[src/rtl/host_frame_writer.sv]
// host_frame_writer
//   Turns host commands (connect / disconnect / send) into framed words written
//   into a downstream FIFO.  Frame layout:
//     CONNECT, DISCONNECT : HDR
//     SEND                : HDR, LEN, payload words..., CSUM (when CSUM_EN)
//   HDR  = zero-extended {addr, opcode}
//   LEN  = (length + LEN_OFFSET) mod 2^DW
//   CSUM = XOR of all payload words of the frame
//   HOST_AW + 3 must not exceed DW so the header fits in one word.
//
// Ports
//   clk, rst_n               clock, asynchronous active-low reset
//   full_i                   downstream FIFO full; stalls any write
//   connect_req_i            connect request (level, held until cmd_ack_o)
//   connect_host_addr_i      address used by connect and send
//   disconnect_req_i         disconnect request (level)
//   disconnect_addr_i        address used by disconnect
//   send_req_i               send request (level)
//   message_length_i         send payload length in words
//   payload_valid_i/data_i   payload word offered by the source
//   payload_ready_o          payload word taken this cycle (combinational)
//   cmd_ack_o                registered pulse: a command was taken
//   busy_o                   registered: FSM is not idle
//   len_err_o                registered pulse: send rejected for its length
//   writereq_o, data_o       FIFO write strobe and data (combinational)
module host_frame_writer #(
    parameter int          HOST_AW    = 4,
    parameter int          DW         = 8,
    parameter int          LEN_OFFSET = 21,
    parameter int unsigned MAX_LEN    = 255,
    parameter int          CSUM_EN    = 1
) (
    input  logic               clk,
    input  logic               rst_n,
    input  logic               full_i,
    input  logic               connect_req_i,
    input  logic [HOST_AW-1:0] connect_host_addr_i,
    input  logic               disconnect_req_i,
    input  logic [HOST_AW-1:0] disconnect_addr_i,
    input  logic               send_req_i,
    input  logic [7:0]         message_length_i,
    input  logic               payload_valid_i,
    input  logic [DW-1:0]      payload_data_i,
    output logic               payload_ready_o,
    output logic               cmd_ack_o,
    output logic               busy_o,
    output logic               len_err_o,
    output logic               writereq_o,
    output logic [DW-1:0]      data_o
);

    localparam logic [2:0] OP_CONNECT    = 3'b000;
    localparam logic [2:0] OP_DISCONNECT = 3'b001;
    localparam logic [2:0] OP_SEND       = 3'b010;

    typedef enum logic [2:0] {
        S_IDLE,
        S_HDR,
        S_LEN,
        S_PAY,
        S_CSUM
    } state_t;

    state_t             r_state;
    state_t             w_state_nxt;
    logic [2:0]         r_op;
    logic [HOST_AW-1:0] r_addr;
    logic [7:0]         r_len;
    logic [7:0]         r_cnt;
    logic [DW-1:0]      r_csum;
    logic               r_cmd_ack;
    logic               r_len_err;
    logic               r_busy;

    logic               w_accept;
    logic               w_reject;
    logic               w_xfer;
    logic [2:0]         w_sel_op;
    logic [HOST_AW-1:0] w_sel_addr;
    logic [7:0]         w_sel_len;
    logic [DW-1:0]      w_hdr;
    logic [DW-1:0]      w_len_word;
    state_t             w_after_pay;

    assign w_hdr       = DW'({r_addr, r_op});
    assign w_len_word  = DW'(r_len) + DW'(LEN_OFFSET);
    assign w_after_pay = (CSUM_EN != 0) ? S_CSUM : S_IDLE;

    assign cmd_ack_o = r_cmd_ack;
    assign len_err_o = r_len_err;
    assign busy_o    = r_busy;

    always_ff @(posedge clk or negedge rst_n) begin
        if (!rst_n) begin
            r_state <= S_IDLE;
        end else begin
            r_state <= w_state_nxt;
        end
    end

    always_comb begin
        w_state_nxt     = r_state;
        w_accept        = 1'b0;
        w_reject        = 1'b0;
        w_xfer          = 1'b0;
        w_sel_op        = OP_CONNECT;
        w_sel_addr      = '0;
        w_sel_len       = '0;
        writereq_o      = 1'b0;
        data_o          = '0;
        payload_ready_o = 1'b0;

        case (r_state)
            S_IDLE: begin
                // A rejected send leaves us in IDLE with its request still
                // asserted during the ack cycle; skip arbitration while the ack
                // is showing so the same request is not taken twice.
                if (!r_cmd_ack) begin
                    if (connect_req_i) begin
                        w_accept   = 1'b1;
                        w_sel_op   = OP_CONNECT;
                        w_sel_addr = connect_host_addr_i;
                    end else if (disconnect_req_i) begin
                        w_accept   = 1'b1;
                        w_sel_op   = OP_DISCONNECT;
                        w_sel_addr = disconnect_addr_i;
                    end else if (send_req_i) begin
                        if (32'(message_length_i) > MAX_LEN) begin
                            w_reject = 1'b1;
                        end else begin
                            w_accept   = 1'b1;
                            w_sel_op   = OP_SEND;
                            w_sel_addr = connect_host_addr_i;
                            w_sel_len  = message_length_i;
                        end
                    end
                end
                if (w_accept) begin
                    w_state_nxt = S_HDR;
                end
            end
            S_HDR: begin
                if (!full_i) begin
                    writereq_o  = 1'b1;
                    data_o      = w_hdr;
                    w_state_nxt = (r_op == OP_SEND) ? S_LEN : S_IDLE;
                end
            end
            S_LEN: begin
                if (!full_i) begin
                    writereq_o = 1'b1;
                    data_o     = w_len_word;
                    if (r_len != 8'd0) begin
                        w_state_nxt = S_PAY;
                    end else begin
                        w_state_nxt = w_after_pay;
                    end
                end
            end
            S_PAY: begin
                // Zero-latency pass-through: the accepted payload word is the
                // FIFO write of the same cycle.
                payload_ready_o = !full_i;
                if (payload_valid_i && !full_i) begin
                    w_xfer     = 1'b1;
                    writereq_o = 1'b1;
                    data_o     = payload_data_i;
                    if (r_cnt == 8'd1) begin
                        w_state_nxt = w_after_pay;
                    end
                end
            end
            S_CSUM: begin
                if (!full_i) begin
                    writereq_o  = 1'b1;
                    data_o      = r_csum;
                    w_state_nxt = S_IDLE;
                end
            end
            default: begin
                w_state_nxt = S_IDLE;
            end
        endcase
    end

    always_ff @(posedge clk or negedge rst_n) begin
        if (!rst_n) begin
            r_op      <= OP_CONNECT;
            r_addr    <= '0;
            r_len     <= '0;
            r_cnt     <= '0;
            r_csum    <= '0;
            r_cmd_ack <= 1'b0;
            r_len_err <= 1'b0;
            r_busy    <= 1'b0;
        end else begin
            r_cmd_ack <= w_accept | w_reject;
            r_len_err <= w_reject;
            r_busy    <= (w_state_nxt != S_IDLE);
            if (w_accept || w_reject) begin
                r_csum <= '0;
            end else if (w_xfer) begin
                r_csum <= r_csum ^ payload_data_i;
            end
            if (w_accept) begin
                r_op   <= w_sel_op;
                r_addr <= w_sel_addr;
                r_len  <= w_sel_len;
                r_cnt  <= w_sel_len;
            end else if (w_xfer) begin
                r_cnt <= r_cnt - 8'd1;
            end
        end
    end

endmodule

[config.mk]
export PLATFORM = ihp-sg13g2
export DESIGN_NAME = host_frame_writer
export DESIGN_NICKNAME = d
export VERILOG_FILES = /design/src/rtl/host_frame_writer.sv
export SDC_FILE = /design/constraint.sdc
export NUM_CORES = 1
export LEC_CHECK = 0
export BUFFER_PORTS_ARGS = -buffer_cell sg13g2_buf_1
export CORE_AREA = 18 18 106 92
export CTS_BUF_LIST = sg13g2_buf_4 sg13g2_buf_8 sg13g2_buf_16
export CTS_CLUSTER_DIAMETER = 80
export CTS_CLUSTER_SIZE = 8
export DETAILED_ROUTE_END_ITERATION = 10
export DIE_AREA = 0 0 124 110
export GPL_ROUTABILITY_DRIVEN = 0
export GPL_TIMING_DRIVEN = 0
export PLACE_DENSITY = 0.85
export SYNTH_ARGS = -nofsm -noshare
export SYNTH_HDL_FRONTEND = slang
export SYNTH_SLANG_ARGS = --single-unit
[constraint.sdc]
create_clock -name clk -period 1.7 [get_ports clk]
set_input_delay 0.085 -clock clk [delete_from_list [all_inputs] [get_ports clk]]
set_output_delay 0.085 -clock clk [all_outputs]
set_load 0.02 [all_outputs]
Yosys cells after proc, flatten, opt, wreduce, memory -nomap -nowiden
Index checks and enable logic that the tools add are counted.
- reduce and logical (&&, ||, !) cells: 7
- equality and inequality tests: 6
- bitwise gates (word level): 1
- multiplexer cells: 44
- add/sub/neg operators: 2
- operator list (kind ; count):
    8-bit 2-to-1 mux ; 12
    8-bit case mux with 4 select lines ; 1
    3-bit 2-to-1 mux ; 7
    4-bit 2-to-1 mux ; 5
    3-bit case mux with 5 select lines ; 1
    2-bit 2-to-1 mux ; 6
    1-bit 2-to-1 mux ; 10
    3-bit by 2-bit equality test with 1-bit output, second input constant ; 3
    8-bit by 5-bit adder with 8-bit output, second input constant ; 1
    8-bit by 1-bit equality test with 1-bit output, second input constant ; 1
    8-bit nonzero test ; 1
    8-bit by 1-bit subtractor with 8-bit output, second input constant ; 1
    8-bit bitwise XOR ; 1
    7-bit 2-to-1 mux ; 1
    3-bit by 1-bit equality test with 1-bit output, second input constant ; 1
    3-bit equality test, second input constant ; 1
    3-bit zero test ; 1
    3-bit nonzero test ; 1
    3-bit OR reduction ; 1
    1-bit case mux with 2 select lines ; 1
    2-bit nonzero test ; 1
    1-bit logical AND ; 1
    1-bit zero test ; 1
- output and inout bits: 13
- word-level logic and storage cells: 68
- input port bits: 31
- register bits: 36

Longest topological paths before layout
Gate-level depths: netlist (run 1).
- word-level depth: 8
- depth in mapped cells: 7
- mapped depth without buffers: 5

Worst setup path after synthesis (run 1)
No wires, ideal clock.
- path kind: reg2reg
- from: register r_state[1]
- to: register r_csum[4]
- arrival time: 904 ps
- data required time: 1579 ps
- path slack: 676 ps
- stages on the path, launching flop included: 8
- setup time: 121 ps
- period minus slack after synthesis: 1024 ps
- path buffers: 2
- cells stage by stage: dfrbpq_1 nor2b_2 and3_1 buf_2 buf_8 nand2_1 xor2_1 nor2_1
- cells in the longest elaborated chain, start to end: 3
- elaborated cells on any way between the ends: 6
- classes of those cells: eq/ne: 1; mux: 3; reduce/logical: 2
- ends and longest elaborated chain (what ; line ; source):
    start, declared ; 64 ; state_t r_state;
    start signal, assigned ; 97 ; r_state <= w_state_nxt;
    3-bit by 2-bit equality test with 1-bit output or 3-bit zero test (tied branches) ; 113 ; case (r_state)
    1-bit 2-to-1 mux ; 113 ;
    2-bit nonzero test (no line) or 8-bit 2-to-1 mux (tied branches) ; n/a ;
    end signal, assigned ; 203 ; r_csum <= r_csum ^ payload_data_i;
    end, declared ; 70 ; logic [DW-1:0] r_csum;
Parallel ways exist; a longest one is shown, timed or not.
A chain may end at the register's enable or synchronous reset.

Worst setup path after layout (run 1)
- from: register r_state[1]
- to: output port data_o[7]
- cells in the longest elaborated chain, start to end: 2
- elaborated cells on any way between the ends: 5
- classes of those cells: eq/ne: 4; mux: 1
- ends and longest elaborated chain (what ; line ; source):
    3-bit equality test (tied with other cells) ; 113 ;
    8-bit case mux with 4 select lines * ; 113 ;
    end, declared ; 49 ; output logic [DW-1:0] data_o
Every way passes the cells marked *; elsewhere a longest branch is shown, timed or not.

==> results.yml, run 1 <==
yosys:
  ys.flop_type: "dfrbpq_1"
  yosys_warnings: 1
  yosysSeqAreaShare_pct: 47.88
  synth_area_per_cell_um2: 15.78
  synth-seq-cells: 35
  syn_nets: 258
  synth_cell_types: 33
  synthCells: 227
  mappedNetlistArea_um2: 3582
timing:
  skew_ns: 0.004292
  fin_ws_ns: 0.1409
  fin_setup_tns_ns: 0
  finalCritPeriodShare_pct: 91.71
  drv_slew: 0
  fin_hold_ws_ns: 0.04004
  slew_headroom_pct: 85.32
  worst_slew_pin_slew_ns: 0.3681
  fanout_violations: 0
  rsz0062_at_grt: "false"
  min_period_ns: 1.559
  fmax_mhz: 641.4
  hold_violations: 0
  finalSetupViolations: 0
routing:
  vias: 1828
  post_drt_wl_per_cell_um: 25.17
  route.detailed.drc: 0
  viasPerCell: 6.155
  routed_wl_mm: 7.476
  wl_metal2_mm: 3.756
  dr_wl_metal4_um: 276
  drt_iter0_drc: 105
  routed.top_layer: "Metal4"
  dr.pass1.iters: 4
  ant_nets: 0
  metal3_length_mm: 3.443
min_path:
  min_path_type: "in2reg"
cts:
  clock_latency_ns: 0.23
  htree_levels: 3
  clock-sinks: 35
  cts_root_buf: "buf_4"
  cts_hold_buf: 0
  clkTransAtPathRegs_ns: 0.04
  cts_max_path_buffers: 2
  cts_tree: "built"
  cts_buffers: 9
floorplan:
  row_count: 19
  start_util_pct: 57.09
  core_um2: 6274
  die_x_um: 124
  die_area_um2: 13640
  num_tap_cells: 0
  ioPinCount: 44
  die-height_um: 110
final_layout:
  nNetsFinal: 325
  instances_no_fill: 297
  syn_to_final_growth_pct: 15.86
  seqCellArea_um2: 1715
  fill_cells: 329
  multi_input_comb_area_um2: 1647
  drive_above_1_share_pct: 8.081
  antennaDiodeCount: 0
power:
  clockPowerShare_pct: 13.8
  p_sw_share_pct: 29.69
  cellPowerDensity_nw_per_um2: 705.2
  internal_power_w: 0.002058
  ir_drop_v: 0.005772
  p_switching_w: 0.0008688
  combPwrFrac_pct: 30.7
  p_leak_nw: 151.4
  p_total_w: 0.002926
  pwr-share-seq_pct: 55.5
global_routing:
  grtUsageTotal_pct: 7.763
  gr-total-overflow: 0
  grt_pass1_vias: 1892
  antenna_found_initial: 0
  grt_pass1_wl_mm: 11.96
  grt_max_degree: 9
placement:
  port_buffers: 42
  dp_slack_ns: 0.1068
  dp_hpwl_mm: 5.880
  placed_cells: 280
setup_path:
  critPathMaxFanout: 8
  critPathBufInv: 4
  reg2reg_slack_ns: 0.22
  slowest_stage: "dfrbpq_1"
  cp-start-kind: "flop"
  path_cells: "nor2b_2 -> and3_1 -> buf_2 -> buf_8 -> buf_2 -> a22oi_1 -> o21ai_1 -> buf_1"
  critPathCaptureType: "output pin"
  critPathMaxStageDelay_ns: 0.25
  crit_family: "buffers and inverters"
  cp.arrival_ns: 1.47
  crit_type: "reg2out"
  required_ns: 1.62
  cpMostUsedCell: "buf_2"
status:
  status: "completed"
job:
  cap_violations: 0
-- power groups by stage --
stage	registers (W)	logic (W)	clock network (W)
after CTS	0.00162	0.000868	0.000406
after global placement	0.00163	0.000801	0
after detailed placement	0.00163	0.000860	0
after global routing	0.00165	0.000993	0.000441
final	0.00162	0.000898	0.000404
after floorplan	0.00160	0.000618	0
-- worst reg2reg max path, stage delays in order (launching register included) --
cell	delay [ns]
dfrbpq_1	0.23
nor4_2	0.16
buf_2	0.14
nand2b_1	0.07
buf_4	0.08
buf_1	0.18
buf_4	0.14
buf_1	0.18
a22oi_1	0.15
inv_1	0.05
-- cell usage after synthesis (2+ instances only) --
cell type / count / area [um2]
dfrbpq_1: 35 / 1715
nand2_1: 27 / 196.0
a22oi_1: 20 / 217.0
nor2_1: 19 / 137.9
o21ai_1: 17 / 154.2
inv_1: 16 / 87.09
nand3_1: 11 / 99.79
a21oi_1: 9 / 81.65
xor2_1: 8 / 116.1
nand4_1: 7 / 76.20
and2_1: 6 / 54.43
xnor2_1: 6 / 87.09
nor2b_1: 5 / 45.36
and3_1: 4 / 50.80
nand2b_1: 4 / 36.29
nor3_1: 4 / 36.29
a21o_1: 3 / 38.10
buf_4: 3 / 43.55
nor2b_2: 3 / 38.10
nor4_1: 3 / 32.66
a221oi_1: 2 / 29.03
buf_1: 2 / 14.52
buf_8: 2 / 47.17
nand3b_1: 2 / 25.40
-- cell families (layout without fill, tap and decap cells) --
logic type / Yosys count / in the layout / share of synthesized area [%]
compound gates: 51 / 51 / 14.52
xor+xnor: 14 / 14 / 5.675
buf+inv: 25 / 95 / 5.928
flops: 35 / 35 / 47.88
mux: 1 / 1 / 0.5067
other cells: 1 / 1 / 0.2027
simple gates: 100 / 100 / 25.28
-- flip-flops by register name, indices dropped and copies added (netlist names) --
register / count
r_cnt: 8
r_addr: 4
r_len: 8
busy_o: 1
r_op: 2
r_csum: 8
cmd_ack_o: 1
r_state: 3
-- path summary, 6_finish.rpt --
kind / start / endpoint / cells after the start
worst max-delay path: r_state[1]$_DFF_PN0_ / data_o[7] / 8
worst min-delay path: message_length_i[4] / r_cnt[4]$_DFFE_PN0P_ / 3
worst max register to register: r_state[2]$_DFF_PN0_ / r_len[3]$_DFFE_PN0P_ / 9
worst min register to register: r_cnt[7]$_DFFE_PN0P_ / r_cnt[7]$_DFFE_PN0P_ / 2
max in group asynchronous: rst_n / r_cnt[2]$_DFFE_PN0P_ / 3
min in group asynchronous: rst_n / r_csum[5]$_DFFE_PN0P_ / 2
-- metal layers --
metal | vias to the layer above | track usage (%)
Metal5 | - | 0
Metal4 | 0 | 0.4147
Metal3 | 59 | 12.69
Metal2 | 816 | 18.76
Metal1 | 953 | -
-- per-stage QoR --
stage	utilization [%]	instance area [um2]
2_1_floorplan	-	3582
3_3_place_gp	61.94	3886
3_5_place_dp	63.22	3966
4_1_cts	65.73	4124
5_1_grt	66.14	4150
6_report	66.14	4150
-- cell type report --
| cell class | count | area share (%) |
|---|---|---|
| sequential | 35 | 41.32 |
| clock buffer | 9 | 3.148 |
| timing repair buffer | 56 | 9.882 |
| multi-input combinational | 166 | 39.70 |
| buffer | 8 | 2.755 |
| clock inverter | 5 | 0.6559 |
| inverter | 17 | 2.361 |
| tie | 1 | 0.1749 |
-- what timing repair did --
| action | 4_1_cts | 5_1_grt |
|---|---|---|
| resized for setup | 0 | 1 |
| setup endpoints to repair | 0 | 12 |
| setup buffers | 0 | 3 |
-- layout by cell type (no fill, tap or decap) --
| master | count |
|---|---|
| a21o_1 | 3 |
| a21oi_1 | 9 |
| a221oi_1 | 2 |
| a22oi_1 | 20 |
| and2_1 | 6 |
| and3_1 | 4 |
| buf_1 | 56 |
| buf_2 | 3 |
| buf_4 | 12 |
| buf_8 | 2 |
| dfrbpq_1 | 35 |
| inv_1 | 21 |
| inv_4 | 1 |
| mux2_1 | 1 |
| nand2_1 | 27 |
| nand2b_1 | 4 |
| nand2b_2 | 1 |
| nand3_1 | 11 |
| nand3b_1 | 2 |
| nand4_1 | 7 |
| nor2_1 | 19 |
| nor2b_1 | 5 |
| nor2b_2 | 3 |
| nor3_1 | 4 |
| nor3_2 | 1 |
| nor4_1 | 3 |
| nor4_2 | 1 |
| o21ai_1 | 17 |
| or2_1 | 1 |
| or4_1 | 1 |
| tielo | 1 |
| xnor2_1 | 6 |
| xor2_1 | 8 |
Power figures use the tool's default switching activity.
==> inputs of run 2 (changes only) <==
--- a/config.mk
+++ b/config.mk
@@ -6,15 +6,17 @@
 export NUM_CORES = 1
 export LEC_CHECK = 0
 export BUFFER_PORTS_ARGS = -buffer_cell sg13g2_buf_1
-export CORE_AREA = 18 18 106 92
+export CELL_PAD_IN_SITES_DETAIL_PLACEMENT = 0
+export CELL_PAD_IN_SITES_GLOBAL_PLACEMENT = 1
+export CORE_AREA = 18 18 117 101
 export CTS_BUF_LIST = sg13g2_buf_4 sg13g2_buf_8 sg13g2_buf_16
 export CTS_CLUSTER_DIAMETER = 80
 export CTS_CLUSTER_SIZE = 8
 export DETAILED_ROUTE_END_ITERATION = 10
-export DIE_AREA = 0 0 124 110
+export DIE_AREA = 0 0 135 119
 export GPL_ROUTABILITY_DRIVEN = 0
 export GPL_TIMING_DRIVEN = 0
-export PLACE_DENSITY = 0.85
+export PLACE_DENSITY_LB_ADDON = 0.1
 export SYNTH_ARGS = -nofsm -noshare
 export SYNTH_HDL_FRONTEND = slang
 export SYNTH_SLANG_ARGS = --single-unit
==> run 2 against run 1 <==
  * Via count shrank 1.8%
  * Critical path type unchanged
  * Utilization down 13 points
  * Largest power group unchanged
  * Power hardly changed
==> results.yml, run 2 (synthesized netlist as in run 1, its figures left out) <==
floorplan:
  row_count: 21
  die_area_um2: 16070
  die-height_um: 119
  num_tap_cells: 0
  start_util_pct: 45.85
  core_um2: 7811
  die_x_um: 135
  ioPinCount: 44
timing:
  skew_ns: 0.004159
  finalSetupViolations: 0
  fmax_mhz: 637.4
  hold_violations: 0
  worst_slew_pin_slew_ns: 0.3924
  fin_ws_ns: 0.1310
  min_period_ns: 1.569
  drv_slew: 0
  fanout_violations: 0
  finalCritPeriodShare_pct: 92.29
  slew_headroom_pct: 84.35
global_routing:
  gr-total-overflow: 0
  grtUsageTotal_pct: 6.966
  grt_max_degree: 9
  antenna_found_initial: 0
  grt_pass1_vias: 1857
  grt_pass1_wl_mm: 12.10
setup_path:
  crit_type: "reg2out"
  path_cells: "nor2b_2 -> and3_1 -> buf_2 -> buf_8 -> buf_2 -> a22oi_1 -> o21ai_1 -> buf_1"
  cpMostUsedCell: "buf_2"
  critPathBufInv: 4
  required_ns: 1.62
  critPathMaxFanout: 8
  cp.arrival_ns: 1.48
  critPathMaxStageDelay_ns: 0.26
  slowest_stage: "dfrbpq_1"
  crit_family: "buffers and inverters"
  cp-start-kind: "flop"
  critPathCaptureType: "output pin"
final_layout:
  final_cell_mix: "buf_1 (55), dfrbpq_1 (34), nand2_1 (27)"
  syn_to_final_growth_pct: 15.96
  antennaDiodeCount: 0
  drive_above_1_share_pct: 8.754
  instances_no_fill: 297
  fill_cells: 472
  multi_input_comb_area_um2: 1647
  largestRegisters: "r_cnt: 8 flops, r_csum: 8 flops, r_len: 8 flops"
  final_common_cell: "buf_1"
  nNetsFinal: 325
  seqCellArea_um2: 1716
placement:
  dp_slack_ns: 0.1284
  port_buffers: 42
  placed_cells: 280
  dp_hpwl_mm: 5.955
power:
  p_total_w: 0.002925
  ir_drop_v: 0.005260
  cellPowerDensity_nw_per_um2: 704.2
  p_leak_nw: 242.9
cts:
  clkTransAtPathRegs_ns: 0.04
  cts_buffers: 9
  clock_latency_ns: 0.22
  clock-sinks: 35
  cts_max_path_buffers: 2
  cts_tree: "built"
  cts_hold_buf: 0
  cts_root_buf: "buf_4"
  htree_levels: 3
min_path:
  min_path_type: "in2reg"
routing:
  drt_iter0_drc: 87
  route.detailed.drc: 0
  ant_nets: 0
  dr.pass1.iters: 4
  routed_wl_mm: 7.694
  viasPerCell: 6.044
  vias: 1795
  post_drt_wl_per_cell_um: 25.91
job:
  cap_violations: 0
status:
  status: "completed"
[run 2: layer usage]
| metal | GRT usage [%] | wire length [um] | up-vias |
|---|---|---|---|
| Metal1 | - | - | 958 |
| Metal5 | 0 | 0 | - |
| Metal2 | 15.74 | 3629 | 818 |
| Metal4 | 0 | 120 | 0 |
| Metal3 | 12.43 | 3944 | 19 |
[run 2: power by group]
part           switching (W)  internal [W]
clock               0.000203      0.000203
sequential          0.000147       0.00148
combinational       0.000514      0.000383
total               0.000864       0.00206
[run 2: worst reg2reg max path, stage by stage (launching register included)]
cell and delay, ns:
dfrbpq_1 0.23, nor4_2 0.14, buf_2 0.13, nand2b_1 0.07, buf_4 0.08, buf_1 0.18, buf_4 0.13, buf_1 0.16
a22oi_1 0.14, inv_1 0.04
[run 2: path summary, 6_finish.rpt]
check / from / to / slack, ns / cells after the start
setup / recovery: r_state[1]$_DFF_PN0_ / data_o[7] / 0.13 / 8
hold / removal: message_length_i[4] / r_len[4]$_DFFE_PN0P_ / 0.04 / 3
setup reg to reg: r_state[2]$_DFF_PN0_ / r_len[0]$_DFFE_PN0P_ / 0.29 / 9
hold reg to reg: r_cnt[7]$_DFFE_PN0P_ / r_cnt[7]$_DFFE_PN0P_ / 0.30 / 2
max in group asynchronous: rst_n / r_addr[2]$_DFFE_PN0P_ / 0.89 / 4
min in group asynchronous: rst_n / r_len[7]$_DFFE_PN0P_ / 0.24 / 2
[run 2: final cells by class]
type	count	area share, %
repair buffers	56	9.917
plain buffers	8	2.752
clock buffers	9	3.145
tie cells	1	0.1747
clock inverters	5	0.6553
flip-flops and latches	35	41.33
inverters	17	2.359
multi-input cells	166	39.67
[run 2: what timing repair did]
action                                  4_1_cts  5_1_grt
gates resized for setup                       0        3
endpoints found under the setup margin        0       17
setup buffers                                 0        3
[run 2: metrics by stage]
| step | setup TNS [ns] | hold WS [ns] | utilization (%) | cell area (um2) |
|---|---|---|---|---|
| global placement | 0 | 0.2706 | 49.76 | 3886 |
| global route | -0.004556 | 0.03799 | 53.17 | 4153 |
| detailed placement | 0 | 0.2741 | 50.78 | 3966 |
| floorplan | 0 | 0.1785 | - | 3582 |
| CTS | 0 | 0.03093 | 52.80 | 4124 |
| finish | 0 | 0.04157 | 53.17 | 4153 |
==> inputs of run 3 (changes only) <==
--- a/config.mk
+++ b/config.mk
@@ -16,7 +16,7 @@
 export DIE_AREA = 0 0 135 119
 export GPL_ROUTABILITY_DRIVEN = 0
 export GPL_TIMING_DRIVEN = 0
-export PLACE_DENSITY_LB_ADDON = 0.1
+export PLACE_DENSITY_LB_ADDON = 0.12
 export SYNTH_ARGS = -nofsm -noshare
 export SYNTH_HDL_FRONTEND = slang
 export SYNTH_SLANG_ARGS = --single-unit
==> run 3 against run 2 <==
  * Hold slack improved by 0.0033 ns
  * First-iteration DRC count grew 31%
  * Routed wire length rose by 2.1%
  * Via count decreased by 0.89%
  * Maximum frequency increased by 1.8%
  * Critical endpoint is now data_o[2]
  * Largest power group unchanged
==> results.yml, run 3 (synthesized netlist as in run 1, its figures left out) <==
final_layout:
  largestRegisters: "r_cnt: 8 flops, r_csum: 8 flops, r_len: 8 flops"
  final_util_pct: 53.66
  syn_to_final_growth_pct: 17.02
  nNetsFinal: 330
  final_cell_mix: "buf_1 (59), dfrbpq_1 (34), nand2_1 (27)"
  fill_cells: 472
  final_common_cell: "buf_1"
  antennaDiodeCount: 0
  drive_above_1_share_pct: 8.940
setup_path:
  slowest_stage: "dfrbpq_1"
  crit_family: "buffers and inverters"
  critPathCaptureType: "output pin"
  reg2reg_slack_ns: 0.30
  cp.arrival_ns: 1.46
  crit_start: "r_state[0]$_DFF_PN0_"
  r2r-start: "r_state[0]$_DFF_PN0_"
  critPathBufInv: 4
  path_cells: "nor2b_2 -> and3_1 -> buf_2 -> buf_8 -> buf_2 -> a22oi_1 -> o21ai_1 -> buf_2"
  required_ns: 1.62
  r2r-end: "r_cnt[6]$_DFFE_PN0P_"
  cpMostUsedCell: "buf_2"
  crit_cells: 8
  cp-start-kind: "flop"
  r2r_cells: 9
  critPathMaxStageDelay_ns: 0.26
  setup.worst_path.end: "data_o[2]"
  critPathMaxFanout: 8
  crit_type: "reg2out"
min_path:
  min_path_type: "in2reg"
cts:
  clkTransAtPathRegs_ns: 0.04
  clock_latency_ns: 0.23
  cts_tree: "built"
  cts_root_buf: "buf_4"
  htree_levels: 3
  cts_max_path_buffers: 2
  clock-sinks: 35
  cts_buffers: 9
timing:
  min_period_ns: 1.542
  hold_violations: 0
  skew_ns: 0.006623
  fmax_mhz: 648.7
  fin_ws_ns: 0.1585
  drv_slew: 0
  worst_slew_pin_slew_ns: 0.3562
  fanout_violations: 0
  slew_headroom_pct: 85.80
  finalCritPeriodShare_pct: 90.68
  finalSetupViolations: 0
  rsz0062_at_grt: "false"
  fin_setup_tns_ns: 0
floorplan:
  die_area_um2: 16070
  row_count: 21
  ioPinCount: 44
  num_tap_cells: 0
  start_util_pct: 45.85
  die-height_um: 119
  die_x_um: 135
  core_um2: 7811
power:
  cellPowerDensity_nw_per_um2: 701.4
  p_leak_nw: 240.4
  ir_drop_v: 0.009554
routing:
  routed_wl_mm: 7.856
  post_drt_wl_per_cell_um: 26.01
  vias: 1779
  viasPerCell: 5.891
  route.detailed.drc: 0
  dr.pass1.iters: 4
  drt_iter0_drc: 114
  ant_nets: 0
placement:
  port_buffers: 42
  dp_hpwl_mm: 6.106
  dp_slack_ns: 0.1389
job:
  cap_violations: 0
global_routing:
  grt_pass1_wl_mm: 12.17
  grt_max_degree: 9
  antenna_found_initial: 0
  grt_pass1_vias: 1812
  grtUsageTotal_pct: 7.043
  gr-total-overflow: 0
status:
  status: "completed"
run 3: cell types whose count changed in the layout (fill, tap and decap cells not counted):
cell / change
buf_2: +1
buf_1: +4
run 3: layout make-up:
class	count	area [um2]	share of cell area [%]
flip-flops and latches	35	1716	40.95
plain buffers	8	114.3	2.727
clock buffers	9	130.6	3.117
repair buffers	61	450.0	10.74
multi-input cells	166	1647	39.31
inverters	17	97.98	2.338
tie cells	1	7.258	0.1732
clock inverters	5	27.22	0.6494
run 3: timing repair:
| item | 4_1_cts | 5_1_grt |
|---|---|---|
| setup endpoints to repair | 0 | 17 |
| setup buffers | 0 | 8 |
| gates resized for setup | 0 | 4 |
| hold buffers | 0 | 0 |
run 3: worst min-delay path, delay by kind of cell:
| family | cells | cell delay, ns |
|---|---|---|
| buffers and inverters | 1 | 0.07 |
| AND/OR/NAND/NOR | 2 | 0.09 |
run 3: layer usage:
metal	routed length, um	part of all wire [%]	global-route usage (%)
Metal2	3944	50	16.76
Metal3	3823	49	11.92
Metal4	89	1.1	0
Metal5	0	0	0
run 3: how the worst min path moves through the flow:
| stage | from | endpoint | slack (ns) | cells past startpoint |
|---|---|---|---|---|
| after global placement | message_length_i[4] | r_len[4]$_DFFE_PN0P_ | 0.28 | 3 |
| after floorplan | rst_n | busy_o$_DFF_PN0_ | 0.18 | 0 |
| after detailed placement | connect_host_addr_i[2] | r_addr[2]$_DFFE_PN0P_ | 0.28 | 3 |
| after CTS | message_length_i[4] | r_len[4]$_DFFE_PN0P_ | 0.03 | 3 |
| final | message_length_i[4] | r_cnt[4]$_DFFE_PN0P_ | 0.04 | 3 |
| after global routing | connect_host_addr_i[2] | r_addr[2]$_DFFE_PN0P_ | 0.03 | 3 |
run 3: per-stage QoR:
step | hold slack [ns] | total power [W] | cell area, um2 | std cells
after floorplan | 0.1785 | 0.002219 | 3582 | 227
after global placement | 0.2796 | 0.002470 | 3886 | 269
after detailed placement | 0.2810 | 0.002499 | 3966 | 280
after CTS | 0.03120 | 0.002907 | 4124 | 294
after global routing | 0.03178 | 0.003109 | 4191 | 302
final | 0.04484 | 0.002940 | 4191 | 302
run 3: where the power goes:
| group | switching (W) | internal, W | total, W |
|---|---|---|---|
| clock | 0.000209 | 0.000203 | 0.000412 |
| combinational | 0.000509 | 0.000393 | 0.000901 |
| sequential | 0.000152 | 0.00147 | 0.00163 |
